**config.mk**
```make
export PLATFORM = asap7
export DESIGN_NAME = conv_coef_ctrl
export DESIGN_NICKNAME = d
export VERILOG_FILES = /design/src/rtl/conv_coef_ctrl_pkg.sv /design/src/rtl/conv_coef_ctrl_edge.sv /design/src/rtl/conv_coef_ctrl.sv
export SDC_FILE = /design/constraint.sdc
export NUM_CORES = 1
export LEC_CHECK = 0
export BUFFER_PORTS_ARGS = -buffer_cell BUFx2_ASAP7_75t_R
export CORE_MARGIN = 1
export CORE_UTILIZATION = 60
export CORNER = BC
export DETAILED_ROUTE_END_ITERATION = 12
export MAX_ROUTING_LAYER = M5
export PLACE_DENSITY = 0.92
export SYNTH_ARGS = -nofsm -noshare
export SYNTH_HDL_FRONTEND = slang
export SYNTH_SLANG_ARGS = --single-unit
```
**constraint.sdc**
```tcl
# times in ps, capacitances in fF
create_clock -name clk -period 1830 [get_ports clk]
set_input_delay 0 -clock clk [delete_from_list [all_inputs] [get_ports clk]]
set_output_delay 0 -clock clk [all_outputs]
set_load 0.5 [all_outputs]
```
**src/rtl/conv_coef_ctrl_pkg.sv**
```systemverilog
// Shared constants and types for the convolution coefficient controller.
// Holds the kernel geometry, the register map, the FSM encoding and the identity kernel.
package conv_coef_ctrl_pkg;

  localparam int unsigned NTAP       = 25;
  localparam int unsigned CW         = 8;
  localparam int unsigned SW         = 4;
  localparam int unsigned AW         = 5;
  localparam int unsigned CNTW       = 8;
  localparam int unsigned KW         = NTAP * CW;
  localparam int unsigned ADDR_SHIFT = 25;
  localparam int unsigned CENTRE_TAP = 12;

  typedef enum logic [1:0] {
    ST_IDLE  = 2'd0,
    ST_ARMED = 2'd1,
    ST_SWAP  = 2'd2
  } state_t;

  // Pass-through kernel: centre tap = 1, all other taps 0.
  localparam logic [KW-1:0] IDENTITY_KERNEL = KW'(1) << (CENTRE_TAP * CW);

endpackage

```
**src/rtl/conv_coef_ctrl_edge.sv**
```systemverilog
// Frame-edge detector: remembers the previous rx_vs activity and pulses
// for one cycle on the transition into the active level.
module conv_coef_ctrl_edge #(
  parameter bit VS_POL = 1'b1
) (
  input  logic clk,
  input  logic rst,
  input  logic rx_vs,
  output logic vs_edge_c
);

  logic vs_act_c;
  logic vs_hist;

  assign vs_act_c = (rx_vs == VS_POL);

  always_ff @(posedge clk or posedge rst) begin
    if (rst) vs_hist <= 1'b0;
    else     vs_hist <= vs_act_c;
  end

  assign vs_edge_c = vs_act_c & ~vs_hist;

endmodule

```
**src/rtl/conv_coef_ctrl.sv**
```systemverilog
// Double-banked 5x5 kernel store: register writes land in the shadow bank,
// which is copied to the active bank only on a frame edge after a commit.
module conv_coef_ctrl
  import conv_coef_ctrl_pkg::*;
#(
  parameter bit VS_POL = 1'b1
) (
  input  logic            clk,
  input  logic            rst,
  input  logic            rx_vs,
  input  logic            cfg_wr,
  input  logic [AW-1:0]   cfg_addr,
  input  logic [CW-1:0]   cfg_data,
  input  logic            cfg_commit,
  output logic            cfg_ready,
  output logic            cfg_err,
  output logic            cfg_pending,
  output logic [KW-1:0]   coef_active,
  output logic [SW-1:0]   shift_active,
  output logic [CNTW-1:0] commit_cnt
);

  state_t          state, state_nxt;
  logic            vs_edge_c;
  logic            wr_coef_c, wr_shift_c, wr_bad_c, do_swap_c;
  logic [KW-1:0]   shadow;
  logic [SW-1:0]   shadow_shift;

  conv_coef_ctrl_edge #(.VS_POL(VS_POL)) u_edge (
    .clk       (clk),
    .rst       (rst),
    .rx_vs     (rx_vs),
    .vs_edge_c (vs_edge_c)
  );

  always_ff @(posedge clk or posedge rst) begin
    if (rst) state <= ST_IDLE;
    else     state <= state_nxt;
  end

  // Writes are only decoded in IDLE; a frame edge in IDLE is deliberately ignored.
  always_comb begin
    state_nxt  = state;
    wr_coef_c  = 1'b0;
    wr_shift_c = 1'b0;
    wr_bad_c   = 1'b0;
    do_swap_c  = 1'b0;
    case (state)
      ST_IDLE: begin
        if (cfg_wr) begin
          if (cfg_addr < AW'(ADDR_SHIFT))       wr_coef_c  = 1'b1;
          else if (cfg_addr == AW'(ADDR_SHIFT)) wr_shift_c = 1'b1;
          else                                  wr_bad_c   = 1'b1;
        end
        if (cfg_commit) state_nxt = ST_ARMED;
      end
      ST_ARMED: begin
        if (vs_edge_c) state_nxt = ST_SWAP;
      end
      ST_SWAP: begin
        do_swap_c = 1'b1;
        state_nxt = ST_IDLE;
      end
      default: state_nxt = ST_IDLE;
    endcase
  end

  // Status flags track the next state so they line up with the state register.
  always_ff @(posedge clk or posedge rst) begin
    if (rst) begin
      cfg_ready   <= 1'b1;
      cfg_pending <= 1'b0;
    end else begin
      cfg_ready   <= (state_nxt == ST_IDLE);
      cfg_pending <= (state_nxt != ST_IDLE);
    end
  end

  always_ff @(posedge clk or posedge rst) begin
    if (rst) begin
      shadow       <= IDENTITY_KERNEL;
      shadow_shift <= '0;
    end else begin
      for (int i = 0; i < NTAP; i++) begin
        if (wr_coef_c && (cfg_addr == AW'(i))) shadow[i*CW +: CW] <= cfg_data;
      end
      if (wr_shift_c) shadow_shift <= cfg_data[SW-1:0];
    end
  end

  // Active bank and commit bookkeeping change together in the single SWAP cycle.
  always_ff @(posedge clk or posedge rst) begin
    if (rst) begin
      coef_active  <= IDENTITY_KERNEL;
      shift_active <= '0;
      commit_cnt   <= '0;
      cfg_err      <= 1'b0;
    end else if (do_swap_c) begin
      coef_active  <= shadow;
      shift_active <= shadow_shift;
      commit_cnt   <= commit_cnt + CNTW'(1);
      cfg_err      <= 1'b0;
    end else if (wr_bad_c) begin
      cfg_err      <= 1'b1;
    end
  end

endmodule

```
# Yosys cells after proc, flatten, opt, wreduce, memory -nomap -nowiden
# Cells that the tools add are included.
[totals] ff_bits=422 output_inout_bits=215 word_cells=112 n_memories=0 mem_bits_rw=0 latch_bits=0 mem_bits_ro=0
[op_classes] order_cmp=1 n_div=0 reduce_logical=30 mul=0 bitwise=2 eq_ne=27 n_addsub=1 muxes=17 shifts=0
[op_table] op="$eq A5 B5 Y1 const B" n=10
[op_table] op="$eq A5 B4 Y1 const B" n=8
[op_table] op="$logic_and A1 B1 Y1" n=25
[op_table] op="$eq A5 B3 Y1 const B" n=4
[op_table] op="$mux W1" n=14
[op_table] op="$eq A5 B2 Y1 const B" n=2
[op_table] op="$add A8 B1 Y8 const B" n=1
[op_table] op="$eq A5 B1 Y1 const B" n=1
[op_table] op="$logic_not A5 Y1" n=1
[op_table] op="$lt A5 B5 Y1 const B" n=1
[op_table] op="$logic_not A2 Y1" n=2
[op_table] op="$mux W2" n=2
[op_table] op="$pmux W2 S2" n=1
[op_table] op="$reduce_bool A2 Y1" n=2
[op_table] op="$eq A2 B1 Y1 const B" n=1
[op_table] op="$eq A2 B2 Y1 const B" n=1
[op_table] op="$and A1 B1 Y1" n=1
[op_table] op="$not A1 Y1" n=1

# Logic depth before layout (Yosys ltp)
# Gate-level depths: netlist (run 1).
[depth] ltp_word=7 depth_mapped=7 ltp_nobuf=4

# By module
# Synthesis (run 1) repeated with hierarchy kept, for this count alone.
[hier_totals] cells_unflattened=1801 hier_area_um2=274.133
[by_module_without_submodules] module="conv_coef_ctrl" n_inst=1 area_per_inst_um2=273.521 cells_each=1797
[by_module_without_submodules] module="conv_coef_ctrl_edge" n_inst=1 area_per_inst_um2=0.612 cells_each=4

# Worst setup path after synthesis (run 1)
# Ideal clock, no wire load.
[synth_path] kind="reg2reg" start="register state[1]" end="register shadow[80]" n_path_buf=2 arrival_ps=181.3 stages_incl_launch_ff=7 slack_ps=1634.0 t_required_ps=1815.3 path_cell_list="DFFASRHQNx1 -> BUFx6f -> AND2x4 -> AND5x2 -> BUFx6f -> AO21x1 -> OA21x2"
[synth_between] elab_chain_len=3
[synth_rtl] item="start, declared" line="conv_coef_ctrl.sv:23" rtl="state_t state, state_nxt;"
[synth_rtl] item="start signal, assigned" line="conv_coef_ctrl.sv:38" rtl="else state <= state_nxt;"
[synth_rtl] item="$logic_not A2 Y1" line="conv_coef_ctrl.sv:48" rtl="case (state)"
[synth_rtl] item="$mux W1" line="conv_coef_ctrl.sv:48"
[synth_rtl] item="$logic_and A1 B1 Y1" line="conv_coef_ctrl.sv:85" rtl="if (wr_coef_c && (cfg_addr == AW'(i))) shadow[i*CW +: CW] <= cfg_data;"
[synth_rtl] item="end signal, assigned by index" line="conv_coef_ctrl.sv:85"
[synth_rtl] item="end, declared" line="conv_coef_ctrl.sv:26" rtl="logic [KW-1:0] shadow;"
# No other way between the ends.
# A chain may end at the register's enable or synchronous reset.

# Worst setup path after layout (run 1)
[layout_path] start="register state[1]" end="register coef_active[47]"
[layout_between] elab_chain_len=2
[layout_rtl] item="$eq A2 B2 Y1" line="conv_coef_ctrl.sv:48"
[layout_rtl] item="$mux W1" line="conv_coef_ctrl.sv:48"
[layout_rtl] item="end signal, assigned" line="conv_coef_ctrl.sv:99" rtl="coef_active <= shadow;"
[layout_rtl] item="end, declared" line="conv_coef_ctrl.sv:18" rtl="output logic [KW-1:0] coef_active,"
# No other way between the ends.

==> results of run 1 <==
-- power by group through the flow --
stage	Combinational (mW)	Clock, mW	Sequential (mW)
floorplan	0.270	0	0.558
global placement	0.387	0	0.548
detailed placement	0.392	0	0.551
CTS	0.398	0.251	0.543
global route	0.419	0.260	0.547
finish	0.400	0.251	0.543
-- cell usage after synthesis, drive strengths merged --
| cell | n |
|---|---|
| DFFASRHQN | 422 |
| OA21 | 406 |
| INV | 353 |
| OR3 | 207 |
| NAND2 | 155 |
| BUF | 126 |
| OR2 | 38 |
| AO21 | 25 |
| AND2 | 9 |
| OAI21 | 9 |
| NOR2 | 8 |
| OR5 | 8 |
| XNOR2 | 7 |
| AND4 | 6 |
| OR4 | 6 |
| AND3 | 3 |
| AND5 | 3 |
| AOI21 | 2 |
| NAND3 | 2 |
| NOR3 | 2 |
| OA211 | 1 |
| TIEHI | 1 |
-- repair_timing --
action / CTS / global route
hold buffers: 54 / 2
setup buffers: 0 / 0
endpoints found under the hold margin: 215 / 10
-- cell families (layout without fill, tap and decap cells) --
| kind of cell | count (synthesis) | in the layout | share of synthesized area, % |
|---|---|---|---|
| xor gates and xnor gates | 7 | 7 | 0.4109 |
| other | 1 | 422 | 0.01601 |
| buffers and inverters | 479 | 686 | 9.498 |
| AOI/OAI and AO/OA | 443 | 443 | 16.48 |
| DFF | 422 | 422 | 58.55 |
| and+or+nand+nor | 447 | 447 | 15.05 |
-- area by class of cell --
| type | instances | area, µm² | share of cell area [%] |
|---|---|---|---|
| Clock buffer | 32 | 8.529 | 2.690 |
| Clock inverter | 5 | 0.4666 | 0.1472 |
| Inverter | 353 | 15.48 | 4.884 |
| Multi-Input combinational cell | 897 | 87.36 | 27.56 |
| Sequential cell | 422 | 160.0 | 50.46 |
| Tap cell | 156 | 4.549 | 1.435 |
| Tie cell | 422 | 18.46 | 5.822 |
| Timing Repair Buffer | 296 | 22.22 | 7.009 |
-- metal layers --
metal	part of all wire [%]	GRT usage (%)	vias to the layer above
M5	2.9	2.357	0
M2	31	32.22	10370
M3	51	28.05	1660
M6	0	-	0
M1	-	-	6449
M4	15	2.430	179
M7	0	-	-
-- final timing paths --
kind / from / to / slack (ps) / cells after the start
worst max register to register: state[1] / coef_active[47] / 1422 / 5
worst min-delay path: cfg_data[5] / shadow[165] / 3 / 5
min in group asynchronous: rst / coef_active[107] / 4 / 7
worst min register to register: coef_active[167] / coef_active[167] / 40 / 1
worst max-delay path: state[1] / coef_active[47] / 1422 / 5
max in group asynchronous: rst / shadow[32] / 1639 / 8
-- metrics by stage --
stage	total power [mW]	setup WS (ps)	hold WS [ps]
floorplan	0.8281	740.6	-9.972
global placement	0.9352	1468	4.024
detailed placement	0.9425	1463	4.132
CTS	1.192	1455	0.08931
global route	1.226	1444	1.366
finish	1.193	1422	3.226
-- flip-flops by register name, indices dropped and copies added (netlist names) --
name and flops:
u_edge.vs_hist 1, coef_active 200, shadow_shift 4, cfg_pending 1, commit_cnt 8, cfg_err 1, state 2, cfg_ready 1
shadow 200, shift_active 4
-- worst max-delay path, stage by stage, from the launching register on --
cell and delay [ps]:
DFFASRHQNx1 105, INVx1 30, AND2x6 35, BUFx6f 47
BUFx16f 36, OA21x2 43
==> impl_metrics.json, run 1 <==
{
  "status": "finished, violations left",
  "violations": "max-slew violations",
  "clock_power_share_pct": 21.1,
  "yosysSeqAreaShare_pct": 58.55,
  "cp.required_ps": 1891,
  "vias": 18660,
  "ys_top_cells_by_area": "DFFASRHQNx1 (59%), OA21x2 (15%), OR3x1 (6.6%), INVx1 (5.6%), NAND2x1 (4.9%)",
  "die_area_um2": 544.8,
  "core_um2": 448.1,
  "syn2layout_area_growth_pct": 16.03,
  "path_clk_slew_ps": 19,
  "final.setup_skew_ps": 8.714,
  "post-route-util_pct": 70.76,
  "clk_path_buf_depth": 3,
  "setup_tns_ps": 0,
  "cts-root-buf": "BUFx8",
  "finalCriticalPeriod_ps": 408.5,
  "via_per_inst": 7.224,
  "n_antenna_cell": 0,
  "worstPathArrival_ps": 469,
  "drt_pass1_iterations": 4,
  "m4RoutedLength_um": 888,
  "endpoint_kind": "flop",
  "p_int_uw": 851.8,
  "power_frac_comb_pct": 33.5,
  "hold_viol_final": 0,
  "yosys.area.top_type": "DFFASRHQNx1",
  "num_rows": 78,
  "worstSetupPathType": "reg2reg",
  "fill_cells": 2069,
  "drt-initial-drc-count": 621,
  "tritoncts": "built",
  "first_global_vias": 16810,
  "rsz0062_at_grt": "false",
  "grt_pass1_wl_um": 9212,
  "drcViolationCount": 0,
  "grt_start_max_net_pins": 143,
  "dpl.hpwl_um": 3761,
  "finalCritPeriodShare_pct": 22.32,
  "yosys.area.top_type_share_pct": 58.55,
  "setup_viol": 0,
  "power_density_nw_per_um2": 3764,
  "synth.avg_cell_area_um2": 0.1519,
  "power.leakage_nw": 149.0,
  "worst_setup_path_start_kind": "flop",
  "maxCapViolCount": 0,
  "crit_path_max_fanout": 138,
  "seq_power_share_pct": 45.5,
  "io_buffers": 232,
  "grt_overflow": 0,
  "worst_pin_slew_ps": 368.5,
  "max_slew_margin_pct": -15.16,
  "wl_m2_um": 1867,
  "m3_length_um": 3087,
  "drv_slew": 76,
  "max_freq_mhz": 2448,
  "final_cell_mix": "DFFASRHQNx1 (422), TIEHIx1 (422), OA21x2 (406)",
  "grt_usage_pct": 17.28,
  "ys.warnings.count": 1,
  "synth_cell_types": 30,
  "sw_frac_of_total_pct": 28.61,
  "initial_core_util_pct": 60.98,
  "final_area_um2": 317.0,
  "cts_sinks": 422,
  "p_switching_uw": 341.5,
  "stdcell_count": 2583,
  "ios": 233,
  "synthesis.area_um2": 273.2,
  "placed_cell_area_um2": 303.6,
  "ys_ff_latch": 422,
  "layout.nets": 2431,
  "ant_nets": 0,
  "insertion_delay_ps": 71,
  "syn-instance-count": 1799,
  "placedCellCount": 2489,
  "h-tree-depth": 1,
  "die_y_um": 23.34,
  "cts_buffers": 21,
  "gp_congestion": 0.6294,
  "wl_per_cell_um": 2.329,
  "drive_gt1_share_pct": 33.29,
  "min-delay-path-class": "in2reg",
  "wl_um": 6017,
  "post_cts_resized": 0,
  "vdd_ir_drop_max_mv": 2.242,
  "floorplan.die.width_um": 23.34
}
Note: power is estimated with default switching activity, not from simulation.
==> inputs of run 2 (changes only) <==
Settings changed: ABC_AREA from default to 1, CORE_UTILIZATION 60 to 59, PLACE_DENSITY 0.92 to 0.91.
Clock period 1830 ps to 410 ps, I/O delays scaled along.
==> run 2 against run 1 <==
  * The run now ends clean
  * Global-route usage shrank 0.70 points
  * Count of clock-buffer cells in the layout is 2 lower
  * First-iteration DRC count decreased by 6.9%
  * Wire length decreased by 1.5%
  * Fmax increased by 31%
  * Clock power increased to 4.5 times the previous value
  * Critical endpoint is now shadow[88]
==> impl_metrics.json, run 2 <==
{
  "status": "finished clean",
  "endpoint_kind": "flop",
  "cts_sinks": 422,
  "worstSetupPathType": "reg2reg",
  "power_density_nw_per_um2": 17320,
  "final.setup_skew_ps": 6.603,
  "syn-instance-count": 1830,
  "worst_pin_slew_ps": 170.5,
  "layout.nets": 2526,
  "cp_num_buf_inv": 0,
  "yosys_most_used_dff": "DFFASRHQNx1",
  "wl_um": 5926,
  "ys_top_cells_by_area": "DFFASRHQNx1 (58%), AO21x1 (7.8%), NAND2x1 (7.2%), NOR2x1 (7.0%), INVx1 (5.3%)",
  "worst_hold_slack_ps": 4.471,
  "critPathSlowestCell": "DFFASRHQNx1",
  "path_clk_slew_ps": 16,
  "final_cell_mix": "DFFASRHQNx1 (422), TIEHIx1 (422), INVx1 (334)",
  "clk_path_buf_depth": 3,
  "setup_viol": 0,
  "power_mw": 5.673,
  "tritoncts": "built",
  "first_global_vias": 16710,
  "cp.required_ps": 464,
  "grt_pass1_wl_um": 9204,
  "reg.largest.list": "coef_active x200, shadow x200, commit_cnt x8",
  "core_um2": 467.7,
  "max_freq_mhz": 3205,
  "worstPathArrival_ps": 366,
  "drive_gt1_share_pct": 18.79,
  "insertion_delay_ps": 73,
  "cts-root-buf": "BUFx8",
  "worst_setup_path_start_kind": "flop",
  "wl_per_cell_um": 2.209,
  "ys_ff_latch": 422,
  "final_area_um2": 327.5,
  "drt_pass1_iterations": 4,
  "cp_common_cell": "NAND2x1",
  "grt_overflow": 0,
  "via_per_inst": 6.748,
  "max_stage_delay_ps": 62,
  "placed_cell_area_um2": 312.6,
  "path_delay_family": "simple AND/OR/NAND/NOR gates",
  "drcViolationCount": 0,
  "syn2layout_area_growth_pct": 17.72,
  "maxCapViolCount": 0,
  "dpl_worst_slack_ps": 111.7,
  "fill_cells": 2071,
  "worstPathCellList": "NAND3x2 -> NOR2x2 -> AND2x2 -> NAND2x2 -> NAND2x1 -> NAND2x1",
  "initial_core_util_pct": 59.47,
  "synth_most_common_cell": "DFFASRHQNx1",
  "n_antenna_cell": 0,
  "ios": 233,
  "h-tree-depth": 1,
  "vias": 18110,
  "drt-initial-drc-count": 578,
  "layout_setup_ws_ps": 97.99,
  "grt_start_max_net_pins": 95,
  "yosys.area.top_type": "DFFASRHQNx1",
  "min-delay-path-class": "in2reg",
  "gp_congestion": 0.6325,
  "m3_length_um": 3055,
  "hold_viol_final": 0,
  "power.leakage_nw": 143.2,
  "dpl.hpwl_um": 3939,
  "yosysSeqAreaShare_pct": 57.51,
  "vdd_ir_drop_max_mv": 9.997,
  "synth_common_cells": "DFFASRHQNx1 (422), INVx1 (335), AO21x1 (249)",
  "crit_path_max_fanout": 26,
  "rsz0062_at_grt": "false",
  "synth_cell_types": 27,
  "wl_m2_um": 1873,
  "drv_slew": 0,
  "die_area_um2": 562.3,
  "synthesis.area_um2": 278.2,
  "die_y_um": 23.71,
  "synth.avg_cell_area_um2": 0.1520,
  "grt_usage_pct": 16.57,
  "io_buffers": 232,
  "floorplan.die.width_um": 23.71,
  "finalCritPeriodShare_pct": 76.10,
  "ys_async_sr_fraction_pct": 100.0,
  "finalCriticalPeriod_ps": 312.0,
  "ys.warnings.count": 1,
  "setup_tns_ps": 0,
  "max_slew_margin_pct": 46.72,
  "m4RoutedLength_um": 848,
  "cts_buffers": 22,
  "num_rows": 80,
  "ant_nets": 0,
  "yosys.area.top_type_share_pct": 57.51
}
-- run 2: changes by cell type after synthesis, sizes merged, moves of 32 or more --
cell / change
OAI21: +80
OR3: -207
OR2: -37
AO21: +224
NOR2: +217
BUF: -32
NAND3: +65
NAND2: +87
OA21: -338
-- run 2: kinds of logic (layout without fill, tap and decap cells) --
kind of cell | after synthesis | after routing | synth area share (%)
xor gates and xnor gates | 5 | 5 | 0.2883
AOI/OAI and AO/OA | 409 | 409 | 14.19
other | 1 | 422 | 0.01572
DFF | 422 | 422 | 57.51
and+or+nand+nor | 560 | 560 | 19.84
buffers and inverters | 433 | 705 | 8.150
-- run 2: per-layer routing --
| metal | track usage [%] | part of all wire (%) | vias up |
|---|---|---|---|
| M1 | - | - | 6501 |
| M2 | 30.09 | 32 | 9969 |
| M3 | 27.19 | 52 | 1468 |
| M4 | 3.213 | 14 | 168 |
| M5 | 1.787 | 2.5 | 0 |
| M6 | - | 0 | 0 |
| M7 | - | 0 | - |
-- run 2: stage by stage --
step,util (%),instances
detailed placement,66.83,2569
finish,70.01,2683
floorplan,-,2251
CTS,69.99,2682
global route,70.01,2683
global placement,66.83,2569
-- run 2: final cells by class --
type | instances | area, µm² | area share (%)
Clock buffer | 30 | 8.296 | 2.534
Timing Repair Buffer | 327 | 24.52 | 7.489
Clock inverter | 9 | 1.006 | 0.3072
Tie cell | 422 | 18.46 | 5.637
Multi-Input combinational cell | 974 | 95.54 | 29.18
Sequential cell | 422 | 160.0 | 48.85
Tap cell | 160 | 4.666 | 1.425
Inverter | 339 | 14.99 | 4.577
-- run 2: path summary, 6_finish.rpt --
kind	endpoint	start	cells after the start	slack, ps
max reg2reg	shadow[88]	state[0]	6	98
max	shadow[88]	state[0]	6	98
min	cfg_err	cfg_addr[3]	7	4
min in group asynchronous	coef_active[184]	rst	7	17
max in group asynchronous	shadow[69]	rst	8	296
min reg2reg	commit_cnt[3]	commit_cnt[3]	1	44
-- run 2: timing repair --
item	CTS	global route
setup buffers	0	0
hold endpoints to repair	308	1
hold buffers	74	1
-- run 2: report_power, final --
group / switching (mW) / internal, mW / leakage (nW)
registers: 0.321 / 2.31 / 48.0
logic: 0.967 / 0.948 / 86.3
clock network: 0.542 / 0.585 / 8.84
total: 1.83 / 3.84 / 143
-- run 2: worst register-to-register path, stage by stage (launching register included) --
cell	delay (ps)
DFFASRHQNx1	62
NAND3x2	40
NOR2x2	31
AND2x2	62
NAND2x2	75
NAND2x1	16
NAND2x1	10
==> inputs of run 3 (changes only) <==
Settings changed: ABC_AREA 1 to 0.
Clock period 410 ps to 290 ps, I/O delays scaled along.
==> run 3 against run 2 <==
  * Die area shrank 1.6%
  * Count of clock-buffer cells in the layout grew 3
  * First-iteration DRC count shrank 1.6%
  * Critical path type unchanged
==> impl_metrics.json, run 3 (same netlist as run 1, synthesis figures left out) <==
{
  "initial_core_util_pct": 59.61,
  "hold_viol_final": 0,
  "worstReg2RegStart": "state[1]",
  "cp.required_ps": 344,
  "drv_slew": 0,
  "power.leakage_nw": 151.1,
  "min-delay-path-class": "in2reg",
  "h-tree-depth": 1,
  "gp_congestion": 0.6280,
  "post-route-util_pct": 69.72,
  "max_slew_margin_pct": 0.07634,
  "syn2layout_area_growth_pct": 16.97,
  "worst_pin_slew_ps": 319.8,
  "power_density_nw_per_um2": 23530,
  "clk_path_buf_depth": 3,
  "finalCriticalPeriod_ps": 249.7,
  "wl_um": 6066,
  "status": "finished clean",
  "placed_cell_area_um2": 306.2,
  "setup_viol": 0,
  "insertion_delay_ps": 74,
  "placedCellCount": 2517,
  "ant_nets": 0,
  "final_cell_mix": "DFFASRHQNx1 (422), TIEHIx1 (422), OA21x2 (406)",
  "setup_tns_ps": 0,
  "dpl.hpwl_um": 3975,
  "final_area_um2": 319.6,
  "stdcell_count": 2614,
  "max_freq_mhz": 4006,
  "grt_pass1_wl_um": 9264,
  "drt_pass1_iterations": 4,
  "worst_setup_path_start_kind": "flop",
  "reg.largest.list": "coef_active x200, shadow x200, commit_cnt x8",
  "cp-startpoint": "state[1]",
  "ios": 233,
  "floorplan.die.width_um": 23.52,
  "max_stage_delay_ps": 75,
  "layout.nets": 2460,
  "wl_per_cell_um": 2.321,
  "io_buffers": 232,
  "drt-initial-drc-count": 569,
  "die_area_um2": 553.2,
  "via_per_inst": 7.175,
  "maxCapViolCount": 0,
  "endpoint_kind": "flop",
  "dpl_worst_slack_ps": 55.25,
  "vdd_ir_drop_max_mv": 13.47,
  "hp-start": "cfg_addr[0]",
  "post_cts_resized": 0,
  "layout_setup_ws_ps": 40.35,
  "final.setup_skew_ps": 7.534,
  "worstPathCellList": "INVx1 -> AND2x6 -> BUFx3 -> OA21x2",
  "critPathSlowestCell": "DFFASRHQNx1",
  "worstSetupPathType": "reg2reg",
  "core_um2": 458.4,
  "n_antenna_cell": 0,
  "die_y_um": 23.52,
  "grt_start_max_net_pins": 117,
  "drive_gt1_share_pct": 34.08,
  "cts-root-buf": "BUFx8",
  "cts_setup_buffers": 0,
  "grt_usage_pct": 16.93,
  "crit_path_max_fanout": 59,
  "worst_hold_slack_ps": 1.628,
  "drcViolationCount": 0,
  "tritoncts": "built",
  "grt_overflow": 0,
  "cts_buffers": 22,
  "first_global_vias": 16650,
  "path_clk_slew_ps": 17,
  "fill_cells": 2028,
  "vias": 18760,
  "path_delay_family": "flip-flops",
  "cp_num_buf_inv": 2,
  "cts_sinks": 422,
  "rsz0062_at_grt": "false",
  "finalCritPeriodShare_pct": 86.09,
  "num_rows": 79,
  "power_mw": 7.521,
  "worstPathArrival_ps": 304
}
-- run 3: cell count changes in the layout (fill, tap and decap cells not counted), sizes merged, moves of 37 or more --
cell / delta
OR2: +37
OR3: +207
NAND2: -87
OA21: +338
NOR2: -217
OAI21: -80
AO21: -224
NAND3: -65
-- run 3: worst paths after layout --
check,to,slack (ps),depth (start not counted)
max,coef_active[84],40,4
min,shadow[194],2,4
max reg2reg,coef_active[84],40,4
min reg2reg,coef_active[167],40,1
max in group asynchronous,coef_active[55],143,7
min in group asynchronous,shadow[191],23,6
-- run 3: where the power goes --
group / total [mW] / internal [mW] / switching, mW
sequential: 3.42 / 3.14 / 0.284
combinational: 2.52 / 1.40 / 1.12
clock: 1.58 / 0.822 / 0.759
-- run 3: what timing repair did --
item | in CTS | in global routing
hold buffers | 59 | 0
hold endpoints to repair | 356 | 0
setup endpoints to repair | 0 | 0
-- run 3: area by class of cell --
cell class,count,area (µm²),area share [%]
clock buffers,33,8.442,2.641
tie cells,422,18.46,5.775
flip-flops and latches,422,160.0,50.05
well taps,158,4.607,1.441
clock inverters,5,0.7144,0.2235
repair buffers,324,24.51,7.668
inverters,353,15.56,4.867
multi-input cells,897,87.36,27.33
-- run 3: routing by layer --
metal	up-vias	share of wire, %	GRT usage [%]	wire [µm]
M1	6507	-	-	-
M2	10380	32	31.27	1948
M3	1694	51	27.44	3084
M4	180	14	2.767	850
M5	0	3.0	2.277	181
M6	0	0	-	0
M7	-	0	-	0
-- run 3: worst reg2reg max path: stages (launching register included) --
cell         delay [ps]
DFFASRHQNx1          75
INVx1                29
AND2x6               40
BUFx3                58
OA21x2               34
